$ cat config.mk
export PLATFORM = ihp-sg13g2
export DESIGN_NAME = estoque_contagem
export DESIGN_NICKNAME = d
export VERILOG_FILES = /design/src/rtl/estoque_contagem.sv
export SDC_FILE = /design/constraint.sdc
export NUM_CORES = 1
export LEC_CHECK = 0
export CORE_AREA = 18 18 98 101
export DETAILED_ROUTE_END_ITERATION = 12
export DIE_AREA = 0 0 116 119
export DONT_BUFFER_PORTS = 1
export PLACE_DENSITY = 0.57
export REMOVE_ABC_BUFFERS = 1
export SYNTH_ARGS = -nofsm -noshare
export SYNTH_HDL_FRONTEND = slang
export SYNTH_SLANG_ARGS = --single-unit
$ cat constraint.sdc
create_clock -name clk -period 2 [get_ports clk]
set_input_delay 0.2 -clock clk [delete_from_list [all_inputs] [get_ports clk]]
set_output_delay 0.2 -clock clk [all_outputs]
set_load 0.005 [all_outputs]
$ cat src/rtl/estoque_contagem.sv
// Cork stock counter with refill request FSM, plus bottle/dozen counter.
// Build option: define DUZIAS_BCD_EN to count Duzias as two BCD digits instead of binary.
module estoque_contagem #(
    parameter int ROLHAS_INICIAL = 20,
    parameter int ROLHAS_MAX     = 20,
    parameter int REFILL_QTD     = 15,
    parameter int LIMIAR_BAIXO   = 5
) (
    input  logic       clk,
    input  logic       Reset,
    input  logic       Dec_Rolha,
    input  logic       Inc_Duzia,
    input  logic       Ack_Reabastecer,
    output logic       Rolha_Disponivel,
    output logic [4:0] Qtd_Rolhas,
    output logic       Pedido_Reabastecer,
    output logic [3:0] Garrafas,
    output logic [7:0] Duzias,
    output logic       Duzia_Completa,
    output logic       Erro_Underflow
);

    typedef enum logic [1:0] {NORMAL, PEDIDO, RECARGA} estado_t;

    estado_t    estado_q;
    logic [4:0] qtd_q, qtd_d, qtd_base;
    logic [5:0] soma;
    logic       dec_ok, recarga;
    logic       pedido_q, erro_q, completa_q, completa_d;
    logic [3:0] garrafas_q, garrafas_d;
    logic [7:0] duzias_q, duzias_d;

    // Refill is applied on top of the (possibly) decremented stock, then saturated.
    always_comb begin
        dec_ok   = Dec_Rolha && (qtd_q != 5'd0);
        recarga  = (estado_q == PEDIDO) && Ack_Reabastecer;
        qtd_base = qtd_q - {4'd0, dec_ok};
        soma     = {1'b0, qtd_base} + 6'(REFILL_QTD);
        qtd_d    = qtd_base;
        if (recarga) begin
            qtd_d = (soma > 6'(ROLHAS_MAX)) ? 5'(ROLHAS_MAX) : soma[4:0];
        end
    end

    always_comb begin
        garrafas_d = garrafas_q;
        duzias_d   = duzias_q;
        completa_d = 1'b0;
        if (Inc_Duzia) begin
            if (garrafas_q == 4'd11) begin
                garrafas_d = 4'd0;
                completa_d = 1'b1;
`ifdef DUZIAS_BCD_EN
                if (duzias_q == 8'h99)
                    duzias_d = 8'h00;
                else if (duzias_q[3:0] == 4'd9)
                    duzias_d = {duzias_q[7:4] + 4'd1, 4'd0};
                else
                    duzias_d = duzias_q + 8'd1;
`else
                duzias_d = (duzias_q == 8'd99) ? 8'd0 : duzias_q + 8'd1;
`endif
            end else begin
                garrafas_d = garrafas_q + 4'd1;
            end
        end
    end

    always_ff @(posedge clk) begin
        if (!Reset) begin
            qtd_q      <= 5'(ROLHAS_INICIAL);
            estado_q   <= NORMAL;
            pedido_q   <= 1'b0;
            erro_q     <= 1'b0;
            garrafas_q <= 4'd0;
            duzias_q   <= 8'd0;
            completa_q <= 1'b0;
        end else begin
            qtd_q      <= qtd_d;
            garrafas_q <= garrafas_d;
            duzias_q   <= duzias_d;
            completa_q <= completa_d;
            if (Dec_Rolha && (qtd_q == 5'd0))
                erro_q <= 1'b1;
            case (estado_q)
                NORMAL: begin
                    if (qtd_d <= 5'(LIMIAR_BAIXO)) begin
                        estado_q <= PEDIDO;
                        pedido_q <= 1'b1;
                    end
                end
                PEDIDO: begin
                    if (Ack_Reabastecer) begin
                        estado_q <= RECARGA;
                        pedido_q <= 1'b0;
                    end
                end
                RECARGA: begin
                    if (!Ack_Reabastecer)
                        estado_q <= NORMAL;
                end
                default: begin
                    estado_q <= NORMAL;
                    pedido_q <= 1'b0;
                end
            endcase
        end
    end

    assign Qtd_Rolhas         = qtd_q;
    assign Rolha_Disponivel   = (qtd_q != 5'd0);
    assign Pedido_Reabastecer = pedido_q;
    assign Garrafas           = garrafas_q;
    assign Duzias             = duzias_q;
    assign Duzia_Completa     = completa_q;
    assign Erro_Underflow     = erro_q;

endmodule

* Word-level counts from Yosys, hierarchy flattened *
Cells that the tools add are included.

storage, ports and cells
  output and inout bits = 21
  input bits = 5
  word-level logic and storage cells = 43
  register bits = 22

cells by class
  bitwise logic cells = 1
  mux-type cells = 12
  $add $sub $neg = 4
  reduce and logical (&&, ||, !) cells = 10
  order comparisons = 2
  equality and inequality tests = 7

operators with widths
  cell                 count
  $mux 5               2
  $add 8x1->8 const B  1
  $eq 8x7->1 const B   1
  $mux 8               1
  $add 5x4->6 const B  1
  $gt 6x5->1 const B   1
  $mux 2               3
  $ne 2x2->1 const B   3
  $pmux 2 s3           1
  $reduce_and 3->1     2
  $le 5x3->1 const B   1
  $logic_not 5->1      1
  $reduce_bool 5->1    1
  $sub 5x1->5          1
  $add 4x1->4 const B  1
  $eq 4x4->1 const B   1
  $mux 4               1
  $reduce_and 2->1     2
  $logic_and 1x1->1    3
  $mux 1               3
  $pmux 1 s3           1
  $eq 2x1->1 const B   1
  $eq 2x2->1 const B   1
  $logic_not 2->1      1
  $not 1->1            1

* Depth between registers and ports, before layout *
Gate-level depths: netlist of the first run.

  depth after elaboration = 10
  depth in mapped cells = 5
  depth with buffers taken out = 4

* Least setup slack after synthesis of the first run *
OpenSTA, ideal clock, no wires.

  kind = reg-to-reg
  from = register garrafas_q[0] (netlist: Garrafas[0])
  to = register duzias_q[7] (netlist: Duzias[7])
  data required time = 1876 ps
  buffers on the path = 0
  setup time = 124 ps
  period minus slack after synthesis = 869 ps
  cell stages (with the launch flop) = 5
  arrival time = 745 ps
  setup slack = 1131 ps
  cells stage by stage = dfrbpq_1 nand3_1 nor4_2 xnor2_1 nor2_1

on the way
  longest elaborated chain between the ends = 2

RTL lines
  what                               RTL line  RTL
  start, declared                    30        logic [3:0] garrafas_q, garrafas_d;
  start signal, assigned             80        garrafas_q <= garrafas_d;
  $eq 4x4->1                         50        if (garrafas_q == 4'd11) begin
  $reduce_and 2->1 (no source line)  --
  end signal, assigned               81        duzias_q <= duzias_d;
  end, declared                      31        logic [7:0] duzias_q, duzias_d;

Every way passes these cells.
A chain may end at the register's enable or synchronous reset.

* Worst setup path after layout of the first run *
  from = register estado_q[1]
  to = register qtd_q[0] (netlist: Qtd_Rolhas[0])

on the way
  longest elaborated chain between the ends = 3

RTL lines
  what                    RTL line  RTL
  start, declared         25        estado_t estado_q;
  start signal, assigned  72        estado_q <= NORMAL;
  start signal, assigned  88        estado_q <= PEDIDO;
  start signal, assigned  94        estado_q <= RECARGA;
  $eq 2x1->1              36        recarga = (estado_q == PEDIDO) && Ack_Reabastecer;
  $logic_and 1x1->1       36
  $mux 5                  40        if (recarga) begin
  end signal, assigned    71        qtd_q <= 5'(ROLHAS_INICIAL);
  end signal, assigned    79        qtd_q <= qtd_d;
  end, declared           26        logic [4:0] qtd_q, qtd_d, qtd_base;

Every way passes these cells.

==> results of run 1 <==
==> synthesized netlist by cell type <==
master | number | area share [%]
buf_2 | 1 | 0.42
or2_1 | 2 | 0.84
or3_2 | 1 | 0.67
nand3b_1 | 4 | 2.4
nor2_2 | 1 | 0.50
buf_4 | 1 | 0.67
or4_1 | 2 | 1.3
xnor2_1 | 3 | 2.0
nor4_2 | 1 | 1.0
and2_1 | 4 | 1.7
nor4_1 | 1 | 0.50
o21ai_1 | 9 | 3.8
nor2b_1 | 4 | 1.7
nand2b_2 | 1 | 0.67
inv_1 | 8 | 2.0
nand2_1 | 7 | 2.4
nor3_1 | 4 | 1.7
nand2b_1 | 3 | 1.3
buf_1 | 1 | 0.34
a21o_1 | 3 | 1.8
nor2_1 | 13 | 4.4
xor2_1 | 5 | 3.4
a221oi_1 | 2 | 1.3
nand4_1 | 6 | 3.0
dfrbpq_1 | 22 | 50
nand3_1 | 8 | 3.4
a21oi_1 | 12 | 5.0
tiehi | 1 | 0.34
and3_1 | 3 | 1.8
==> flip-flops by register name, summed over array words and instances, names as in the netlist <==
register,flops
Duzia_Completa,1
Duzias,8
Erro_Underflow,1
Garrafas,4
Pedido_Reabastecer,1
Qtd_Rolhas,5
estado_q,2
==> power breakdown <==
part / internal [uW] / switching [uW]
Sequential: 609 / 15.7
Combinational: 19.0 / 24.7
Clock: 95.1 / 96.9
==> metal layers <==
| layer | up-vias | part of all wire [%] |
|---|---|---|
| Metal1 | 519 | - |
| Metal2 | 431 | 54 |
| Metal3 | 14 | 45 |
| Metal5 | - | 0 |
| Metal4 | 0 | 1.5 |
==> worst max-delay path by stage <==
stage                                   startpoint                        to  slack, ns  cells past startpoint
after detailed placement  estado_q[1]$_SDFFE_PN0P_  Qtd_Rolhas[0]$_SDFF_PN0_       0.94                      5
after global routing      estado_q[1]$_SDFFE_PN0P_  Qtd_Rolhas[0]$_SDFF_PN0_       0.81                      5
after CTS                 Qtd_Rolhas[3]$_SDFF_PN0_          Rolha_Disponivel       0.92                      2
final                     estado_q[1]$_SDFFE_PN0P_  Qtd_Rolhas[0]$_SDFF_PN0_       0.92                      5
after floorplan           estado_q[1]$_SDFFE_PN0P_  Qtd_Rolhas[2]$_SDFF_PN1_       1.04                      4
after global placement    estado_q[1]$_SDFFE_PN0P_  Qtd_Rolhas[0]$_SDFF_PN0_       0.95                      5
==> layout make-up <==
class	count	area (um2)	share of cell area, %
Tie cell	22	160	6.69
Sequential cell	22	1080	45.1
Clock inverter	2	10.9	0.456
Multi-Input combinational cell	99	1000	41.9
Inverter	8	43.5	1.82
Timing Repair Buffer	3	21.8	0.912
Clock buffer	5	72.6	3.04
==> kinds of logic after synthesis <==
group	Yosys count	synth area share (%)
flops	22	49.9
compound gates	26	11.9
simple gates	65	29.1
xor+xnor	8	5.37
other cells	1	0.336
buf+inv	11	3.44
==> metrics by stage <==
step / utilization (%) / area [um2]
3_3_place_gp: 36.4 / 2300
5_1_grt: 37.8 / 2390
4_1_cts: 37.8 / 2390
3_5_place_dp: 36.4 / 2300
2_1_floorplan: - / 2280
6_report: 37.8 / 2390
==> worst max-delay path: cells and delay by family, from the launching register on <==
family | cells | cell delay [ns]
flops | 1 | 0.22
compound gates | 1 | 0.14
simple gates | 2 | 0.34
buf+inv | 2 | 0.23
==> impl_metrics.csv, run 1 <==
group,metric,value,unit
setup_path,r2r_start,"estado_q[1]$_SDFFE_PN0P_",
setup_path,cp.arrival,1.13,ns
floorplan,io_pins,26,
drt,vias,964,
final_layout,drive_gt1_share,5.59,%
drt,wl_per_cell,23.0,um
clock_network,postCtsSetupBuffers,0,
setup_path,r2r_cells,5,
timing,drv_slew,0,
final_layout,antenna_cells,0,
synth,syn_area,2160,um2
timing,worst_slew_pin_slew,0.255,ns
final_layout,final_cells,161,
setup_path,crit_path_max_fanout,6,
timing,slew_headroom,89.8,%
global_route,grt_usage,3.93,%
drt,dr_wl_metal4,56,um
setup_path,path_class,"reg -> reg",
floorplan,die_w,116,um
timing,max_freq,927,MHz
drt,firstDrtPassIters,4,
timing,hold_slack,0.0948,ns
placement,gp_congestion,0.484,
min_path,hold_end,"Qtd_Rolhas[2]$_SDFF_PN1_",
clock_network,cts.clk_slew.worst_paths,0.04,ns
placement,dp_hpwl,2.87,mm
setup_path,cp-end-kind,"flip-flop",
drt,wl,3.71,mm
synth,ys_ff_latch,22,
pwr,p_leak,0.249,uW
timing,finalSetupViolations,0,
setup_path,crit_slowest_cell,"nand3b_1",
clock_network,hold_buffers,0,
drt,drcViolationCount,0,
clock_network,cts_resized,0,
timing,rsz0062_at_grt,"no",
clock_network,root_buffer,"buf_4",
drt,wl_metal3,1.66,mm
global_route,grt-ovfl-total,0,
clock_network,cts_tree,"built",
placement,dpl.cell_count,154,
global_route,grtUsagemetal3,6.12,%
floorplan,die_h,119,um
final_layout,synthToLayoutAreaGrowth,10.5,%
setup_path,cp_slowest_stage_delay,0.26,ns
drt,ant_nets,0,
timing,fin_ws,0.921,ns
timing,post-route-period-util,53.9,%
run_status,status,"complete, no violations",
clock_network,cts_sinks,22,
pwr,ir_drop,1.40,mV
setup_path,crit_chain,"nand3b_1 > buf_1 > inv_1 > nand3_1 > a221oi_1",
floorplan,num_rows,21,
global_route,top_usage_layer,"Metal2",
min_path,holdPathStages,1,
synth,yosysSeqAreaShare,49.9,%
flow_run,maxCapViolCount,0,
min_path,hold_class,"in -> reg",
timing,fin_crit,1.08,ns
global_route,grt_pass1_wl,6.00,mm
drt,wl_metal2,1.99,mm
pwr,powerDensity,361,nW/um2
global_route,first_global_vias,925,
synth,synth.distinct_cells,29,
min_path,hold_start,"Reset",
drt,drt_iter0_markers,70,
placement,numPortBuffers,0,
floorplan,tap_cells,0,
placement,dp_slack,0.943,ns
synth,synthCells,133,
timing,skew,0.00440,ns
drt,vias_per_cell,5.99,
global_route,grt_max_degree,9,
clock_network,cts_buffer_depth,2,
synth,avgSynthCellArea,16.2,um2
global_route,use_metal4,0,%
final_layout,nets,166,
timing,finalSetupTns,0,ns
clock_network,cts_buffers,5,
synth,yosys_warnings,1,
floorplan,core-area,6330,um2
setup_path,rrSetupSlack,0.92,ns
setup_path,r2r_end,"Qtd_Rolhas[0]$_SDFF_PN0_",
setup_path,critPathRequiredTime,2.05,ns
final_layout,mostFrequentLayoutCells,"22 x dfrbpq_1, 22 x tiehi, 13 x nor2_1",
setup_path,startpoint_type,"flip-flop",
global_route,globalRoutemetal2Util,10.2,%
floorplan,initial_core_util,34.2,%
timing,hold_viol,0,
global_route,antenna_found_initial,0,
pwr,finalPower,861,uW
timing,drv_fanout,0,
clock_network,htree_levels,2,
floorplan,die-area,13800,um2
final_layout,nFillCells,415,
clock_network,clock_latency,0.19,ns
No activity file was read; power rests on OpenSTA's default activity.
==> run 2, diff against run 1 <==
Settings changed: PLACE_DENSITY 0.57 to 0.59.
Clock period 2 ns to 0.9 ns, I/O delays scaled along.
==> run 2 against run 1 <==
The flow now finishes with violations (negative setup slack). Final cell count is 24% higher. First-iteration DRC count is 14% lower. Cell area is 15% higher. Combinational power grew to 3.5 times the previous value. Global-route usage is 0.44 points higher. Register-to-register slack worse by 0.92 ns. Count of clock-buffer cells in the layout stayed put. Core utilization is 5.6 points higher. Worst hold slack worse by 0.072 ns. Clock skew is 0.0020 ns lower. Non-clock buffer count is 38 higher.
==> impl_metrics.csv, run 2 (same netlist as run 1, synthesis figures left out) <==
group,metric,value,unit
min_path,hold_end,"Qtd_Rolhas[3]$_SDFF_PN0_",
clock_network,root_buffer,"buf_4",
global_route,antenna_found_initial,0,
global_route,grt_max_degree,8,
setup_path,crit_path_max_fanout,4,
timing,skew,0.00245,ns
global_route,first_global_vias,1064,
final_layout,finalCoreUtilization,43.4,%
timing,hold_viol,0,
drt,vias,1100,
setup_path,r2r_end,"Qtd_Rolhas[0]$_SDFF_PN0_",
clock_network,htree_levels,2,
timing,max_freq,1070,MHz
placement,dp_slack,-0.00762,ns
drt,drcViolationCount,0,
timing,drv_fanout,0,
global_route,grt_usage,4.37,%
clock_network,cts_buffer_depth,2,
floorplan,die_h,119,um
min_path,hold_class,"in -> reg",
floorplan,die-area,13800,um2
floorplan,io_pins,26,
drt,wl_per_cell,21.0,um
placement,placed_area,2490,um2
floorplan,tap_cells,0,
final_layout,synthToLayoutAreaGrowth,27.0,%
timing,rsz0062_at_grt,"yes",
final_layout,nets,204,
timing,finalSetupTns,-0.0319,ns
drt,ant_nets,0,
setup_path,startpoint_type,"flip-flop",
pwr,powerDensity,716,nW/um2
floorplan,die_w,116,um
setup_path,rrSetupSlack,0,ns
setup_path,r2r_cells,7,
clock_network,cts_buffers,5,
clock_network,cts_tree,"built",
min_path,hold_start,"Reset",
placement,numPortBuffers,0,
clock_network,cts.clk_slew.worst_paths,0.04,ns
timing,fin_ws,-0.0319,ns
run_status,violations,"negative setup slack",
placement,dp_hpwl,3.15,mm
timing,drv_slew,0,
floorplan,core-area,6330,um2
setup_path,path_class,"reg -> out",
setup_path,cp.arrival,0.84,ns
timing,post-route-period-util,104,%
floorplan,num_rows,21,
timing,fin_crit,0.932,ns
placement,gp_congestion,0.493,
final_layout,design_area,2740,um2
pwr,ir_drop,10.0,mV
clock_network,clock_latency,0.19,ns
setup_path,r2r_start,"estado_q[1]$_SDFFE_PN0P_",
timing,hold_slack,0.0225,ns
timing,finalSetupViolations,1,
final_layout,mostFrequentLayoutCells,"30 x buf_1, 22 x tiehi, 16 x dfrbpq_1",
flow_run,maxCapViolCount,0,
final_layout,drive_gt1_share,15.6,%
clock_network,cts_sinks,22,
drt,wl,4.18,mm
timing,slew_headroom,94.4,%
final_layout,largest_register_ffs,8,
timing,worst_slew_pin_slew,0.141,ns
final_layout,final_common_cell,"buf_1",
min_path,holdPathStages,2,
drt,vias_per_cell,5.53,
setup_path,cp-end-kind,"primary output",
global_route,grt_pass1_wl,6.65,mm
run_status,status,"finished, violations left",
setup_path,critPathRequiredTime,0.81,ns
drt,firstDrtPassIters,4,
drt,drt_iter0_markers,60,
final_layout,antenna_cells,0,
global_route,grt-ovfl-total,0,
pwr,p_leak,0.230,uW
floorplan,initial_core_util,34.2,%
## run 2: cell types whose count changed in the layout (fill, tap and decap cells not counted), moves of 6 or more
cell / previous run / this run
buf_1: 3 / 30
dfrbpq_2: 0 / 6
dfrbpq_1: 22 / 16
buf_2: 0 / 7
## run 2: area by class of cell
type / instances / area [um2]
clock buffer: 5 / 72.6
clock inverter: 2 / 10.9
fill: 407 / 3580
inverter: 8 / 43.5
multi-input combinational: 99 / 1030
sequential: 22 / 1090
tie: 22 / 160
timing repair buffer: 41 / 343
## run 2: critical path, stage by stage (launching register included)
cell and delay (ns):
dfrbpq_2 0.19, or4_1 0.25, buf_2 0.10, or2_1 0.11
## run 2: where the power goes
part / internal [uW] / total (uW) / switching, uW
combinational: 66.6 / 155 / 88.0
sequential: 1360 / 1370 / 15.5
clock: 212 / 437 / 225
total: 1630 / 1960 / 329
## run 2: worst max-delay path by stage
stage / from / to / slack [ns] / depth (start not counted)
after CTS: Qtd_Rolhas[2]$_SDFF_PN1_ / Rolha_Disponivel / -0.03 / 3
final: Qtd_Rolhas[2]$_SDFF_PN1_ / Rolha_Disponivel / -0.03 / 3
after global placement: Qtd_Rolhas[1]$_SDFF_PN0_ / Qtd_Rolhas[0]$_SDFF_PN0_ / 0.01 / 4
after global routing: Qtd_Rolhas[2]$_SDFF_PN1_ / Rolha_Disponivel / -0.09 / 3
after detailed placement: estado_q[1]$_SDFFE_PN0P_ / Qtd_Rolhas[2]$_SDFF_PN1_ / -0.008 / 4
after floorplan: estado_q[1]$_SDFFE_PN0P_ / Qtd_Rolhas[2]$_SDFF_PN1_ / -0.06 / 4
## run 2: per-stage QoR
| stage | power (uW) | cells |
|---|---|---|
| after floorplan | 1470 | 151 |
| after global placement | 1510 | 179 |
| after detailed placement | 1520 | 179 |
| after CTS | 1970 | 193 |
| after global routing | 2040 | 199 |
| final | 1960 | 199 |
## run 2: timing repair
item	4_1_cts	5_1_grt
endpoints found under the hold margin	5	0
gates resized for setup	3	16
setup endpoints to repair	6	15
setup buffers	5	6
pin swaps	2	9
hold buffers	2	0
## run 2: routing by layer
metal | GRT usage [%] | up-vias | routed length (um)
Metal3 | 6.96 | 23 | 1880
Metal1 | - | 597 | -
Metal5 | 0 | - | 0
Metal4 | 0 | 0 | 81
Metal2 | 11.1 | 480 | 2220
==> run 3, diff against run 2 <==
--- a/constraint.sdc
+++ b/constraint.sdc
@@ -3,2 +3,2 @@
 set_output_delay 0.09 -clock clk [all_outputs]
-set_load 0.005 [all_outputs]
+set_load 0.05 [all_outputs]
==> run 3 against run 2 <==
The run still ends with negative setup slack unresolved. Die area stayed put. Worst hold slack worse by 0.012 ns. Final cell count is 6.5% higher. Total power is 3.6% higher. Via count is 7.0% higher. First-iteration DRC count is 6.7% higher. Clock skew is 0.00081 ns lower. Non-clock buffer count is 13 higher. Core utilization is 2.4 points higher. Critical path depth is 1 higher. Maximum frequency is 6.6% lower.
==> impl_metrics.csv, run 3 (same netlist as run 1, synthesis figures left out) <==
group,metric,value,unit
timing,fin_crit,0.998,ns
global_route,grt-ovfl-total,0,
floorplan,io_pins,26,
final_layout,mostFrequentLayoutCells,"36 x buf_1, 22 x tiehi, 15 x dfrbpq_1",
floorplan,die_h,119,um
clock_network,cts_sinks,22,
setup_path,crit_chain,"or4_1 > buf_2 > or2_1 > buf_8",
setup_path,r2r_cells,6,
timing,slew_headroom,89.8,%
timing,drv_fanout,0,
placement,numPortBuffers,0,
drt,drt_iter0_markers,64,
pwr,ir_drop,4.67,mV
flow_run,maxCapViolCount,0,
setup_path,cp_slowest_stage_delay,0.23,ns
final_layout,drive_gt1_share,19.8,%
final_layout,nets,217,
clock_network,cts_tree,"built",
timing,rsz0062_at_grt,"yes",
setup_path,critPathRequiredTime,0.81,ns
timing,post-route-period-util,111,%
clock_network,clock_latency,0.19,ns
clock_network,htree_levels,2,
timing,hold_viol,0,
drt,drcViolationCount,0,
timing,max_freq,1000,MHz
global_route,grt_usage,4.48,%
floorplan,die-area,13800,um2
run_status,status,"finished, violations left",
drt,vias,1177,
setup_path,crit_path_max_fanout,2,
drt,vias_per_cell,5.55,
setup_path,cp-end-kind,"primary output",
timing,drv_slew,0,
pwr,powerDensity,703,nW/um2
setup_path,worst-path-buf-inv,2,
clock_network,root_buffer,"buf_4",
final_layout,final_common_cell,"buf_1",
timing,finalSetupViolations,5,
drt,ant_nets,0,
pwr,finalPower,2030,uW
clock_network,cts_buffer_depth,2,
timing,fin_ws,-0.0976,ns
run_status,violations,"negative setup slack",
clock_network,cts.clk_slew.worst_paths,0.04,ns
drt,firstDrtPassIters,4,
floorplan,core-area,6330,um2
timing,skew,0.00164,ns
pwr,p_leak,0.225,uW
final_layout,antenna_cells,0,
setup_path,critical_path.top_delay_family,"simple AND/OR/NAND/NOR gates",
clock_network,cts_buffers,5,
floorplan,num_rows,21,
drt,wl_per_cell,21.4,um
setup_path,crit_slowest_cell,"or4_1",
floorplan,initial_core_util,34.2,%
placement,dp_hpwl,3.13,mm
timing,worst_slew_pin_slew,0.256,ns
setup_path,path_depth,4,
floorplan,tap_cells,0,
timing,finalSetupTns,-0.300,ns
global_route,first_global_vias,1117,
final_layout,largest_register_ffs,8,
placement,gp_congestion,0.478,
global_route,grt_max_degree,8,
final_layout,synthToLayoutAreaGrowth,33.9,%
min_path,hold_class,"in -> reg",
setup_path,path_class,"reg -> out",
floorplan,die_w,116,um
setup_path,startpoint_type,"flip-flop",
drt,wl,4.53,mm
global_route,antenna_found_initial,0,
min_path,holdPathStages,2,
global_route,grt_pass1_wl,6.87,mm
setup_path,cp.arrival,0.91,ns
==> run 3: worst reg2reg max path, stage by stage, from the launching register on <==
cell	delay, ns
dfrbpq_2	0.19
or4_1	0.23
buf_1	0.10
buf_8	0.08
nand2_2	0.03
nand3_1	0.08
a221oi_1	0.14
==> run 3: per-stage QoR <==
step / worst slack, ns / util, % / instance area (um2) / hold slack [ns] / cells
6_report: -0.0976 / 45.8 / 2890 / 0.0101 / 212
5_1_grt: -0.146 / 45.8 / 2890 / 0.00291 / 212
4_1_cts: -0.0986 / 43.7 / 2760 / 0.00115 / 205
3_5_place_dp: -0.0337 / 41.0 / 2590 / 0.182 / 191
3_3_place_gp: 0.0278 / 41.0 / 2590 / 0.179 / 191
2_1_floorplan: -0.172 / - / 2280 / 0.172 / 151
==> run 3: metal layers <==
layer	vias to the layer above	global-route usage [%]	routed length (um)
Metal5	-	0	0
Metal4	0	0	305
Metal3	58	6.86	1850
Metal2	498	11.8	2370
Metal1	621	-	-
==> run 3: repair_timing <==
item / in CTS / in global routing
pin swaps: 1 / 19
setup endpoints to repair: 5 / 17
gates resized for setup: 3 / 26
setup buffers: 5 / 7
cloned: 0 / 0
endpoints found under the hold margin: 4 / 0
hold buffers: 2 / 0
==> run 3: final timing paths <==
check                                  startpoint                         endpoint  slack [ns]
setup / recovery         Qtd_Rolhas[3]$_SDFF_PN0_                 Rolha_Disponivel        -0.1
hold reg to reg   Pedido_Reabastecer$_SDFFE_PN0P_  Pedido_Reabastecer$_SDFFE_PN0P_        0.30
setup reg to reg         Qtd_Rolhas[3]$_SDFF_PN0_         Qtd_Rolhas[0]$_SDFF_PN0_       -0.08
hold / removal                              Reset           Duzias[6]$_SDFFE_PN0P_        0.01
==> run 3: report_power, final <==
group / total (uW) / internal, uW / switching (uW)
registers: 1370 / 1360 / 13.1
clock network: 436 / 212 / 224
logic: 227 / 79.3 / 148
==> run 3: cell type report <==
| cell class | count | area (um2) |
|---|---|---|
| clock buffer | 5 | 72.6 |
| clock inverter | 2 | 10.9 |
| fill | 392 | 3430 |
| inverter | 8 | 43.5 |
| multi-input combinational | 99 | 1040 |
| sequential | 22 | 1090 |
| tie | 22 | 160 |
| timing repair buffer | 54 | 474 |
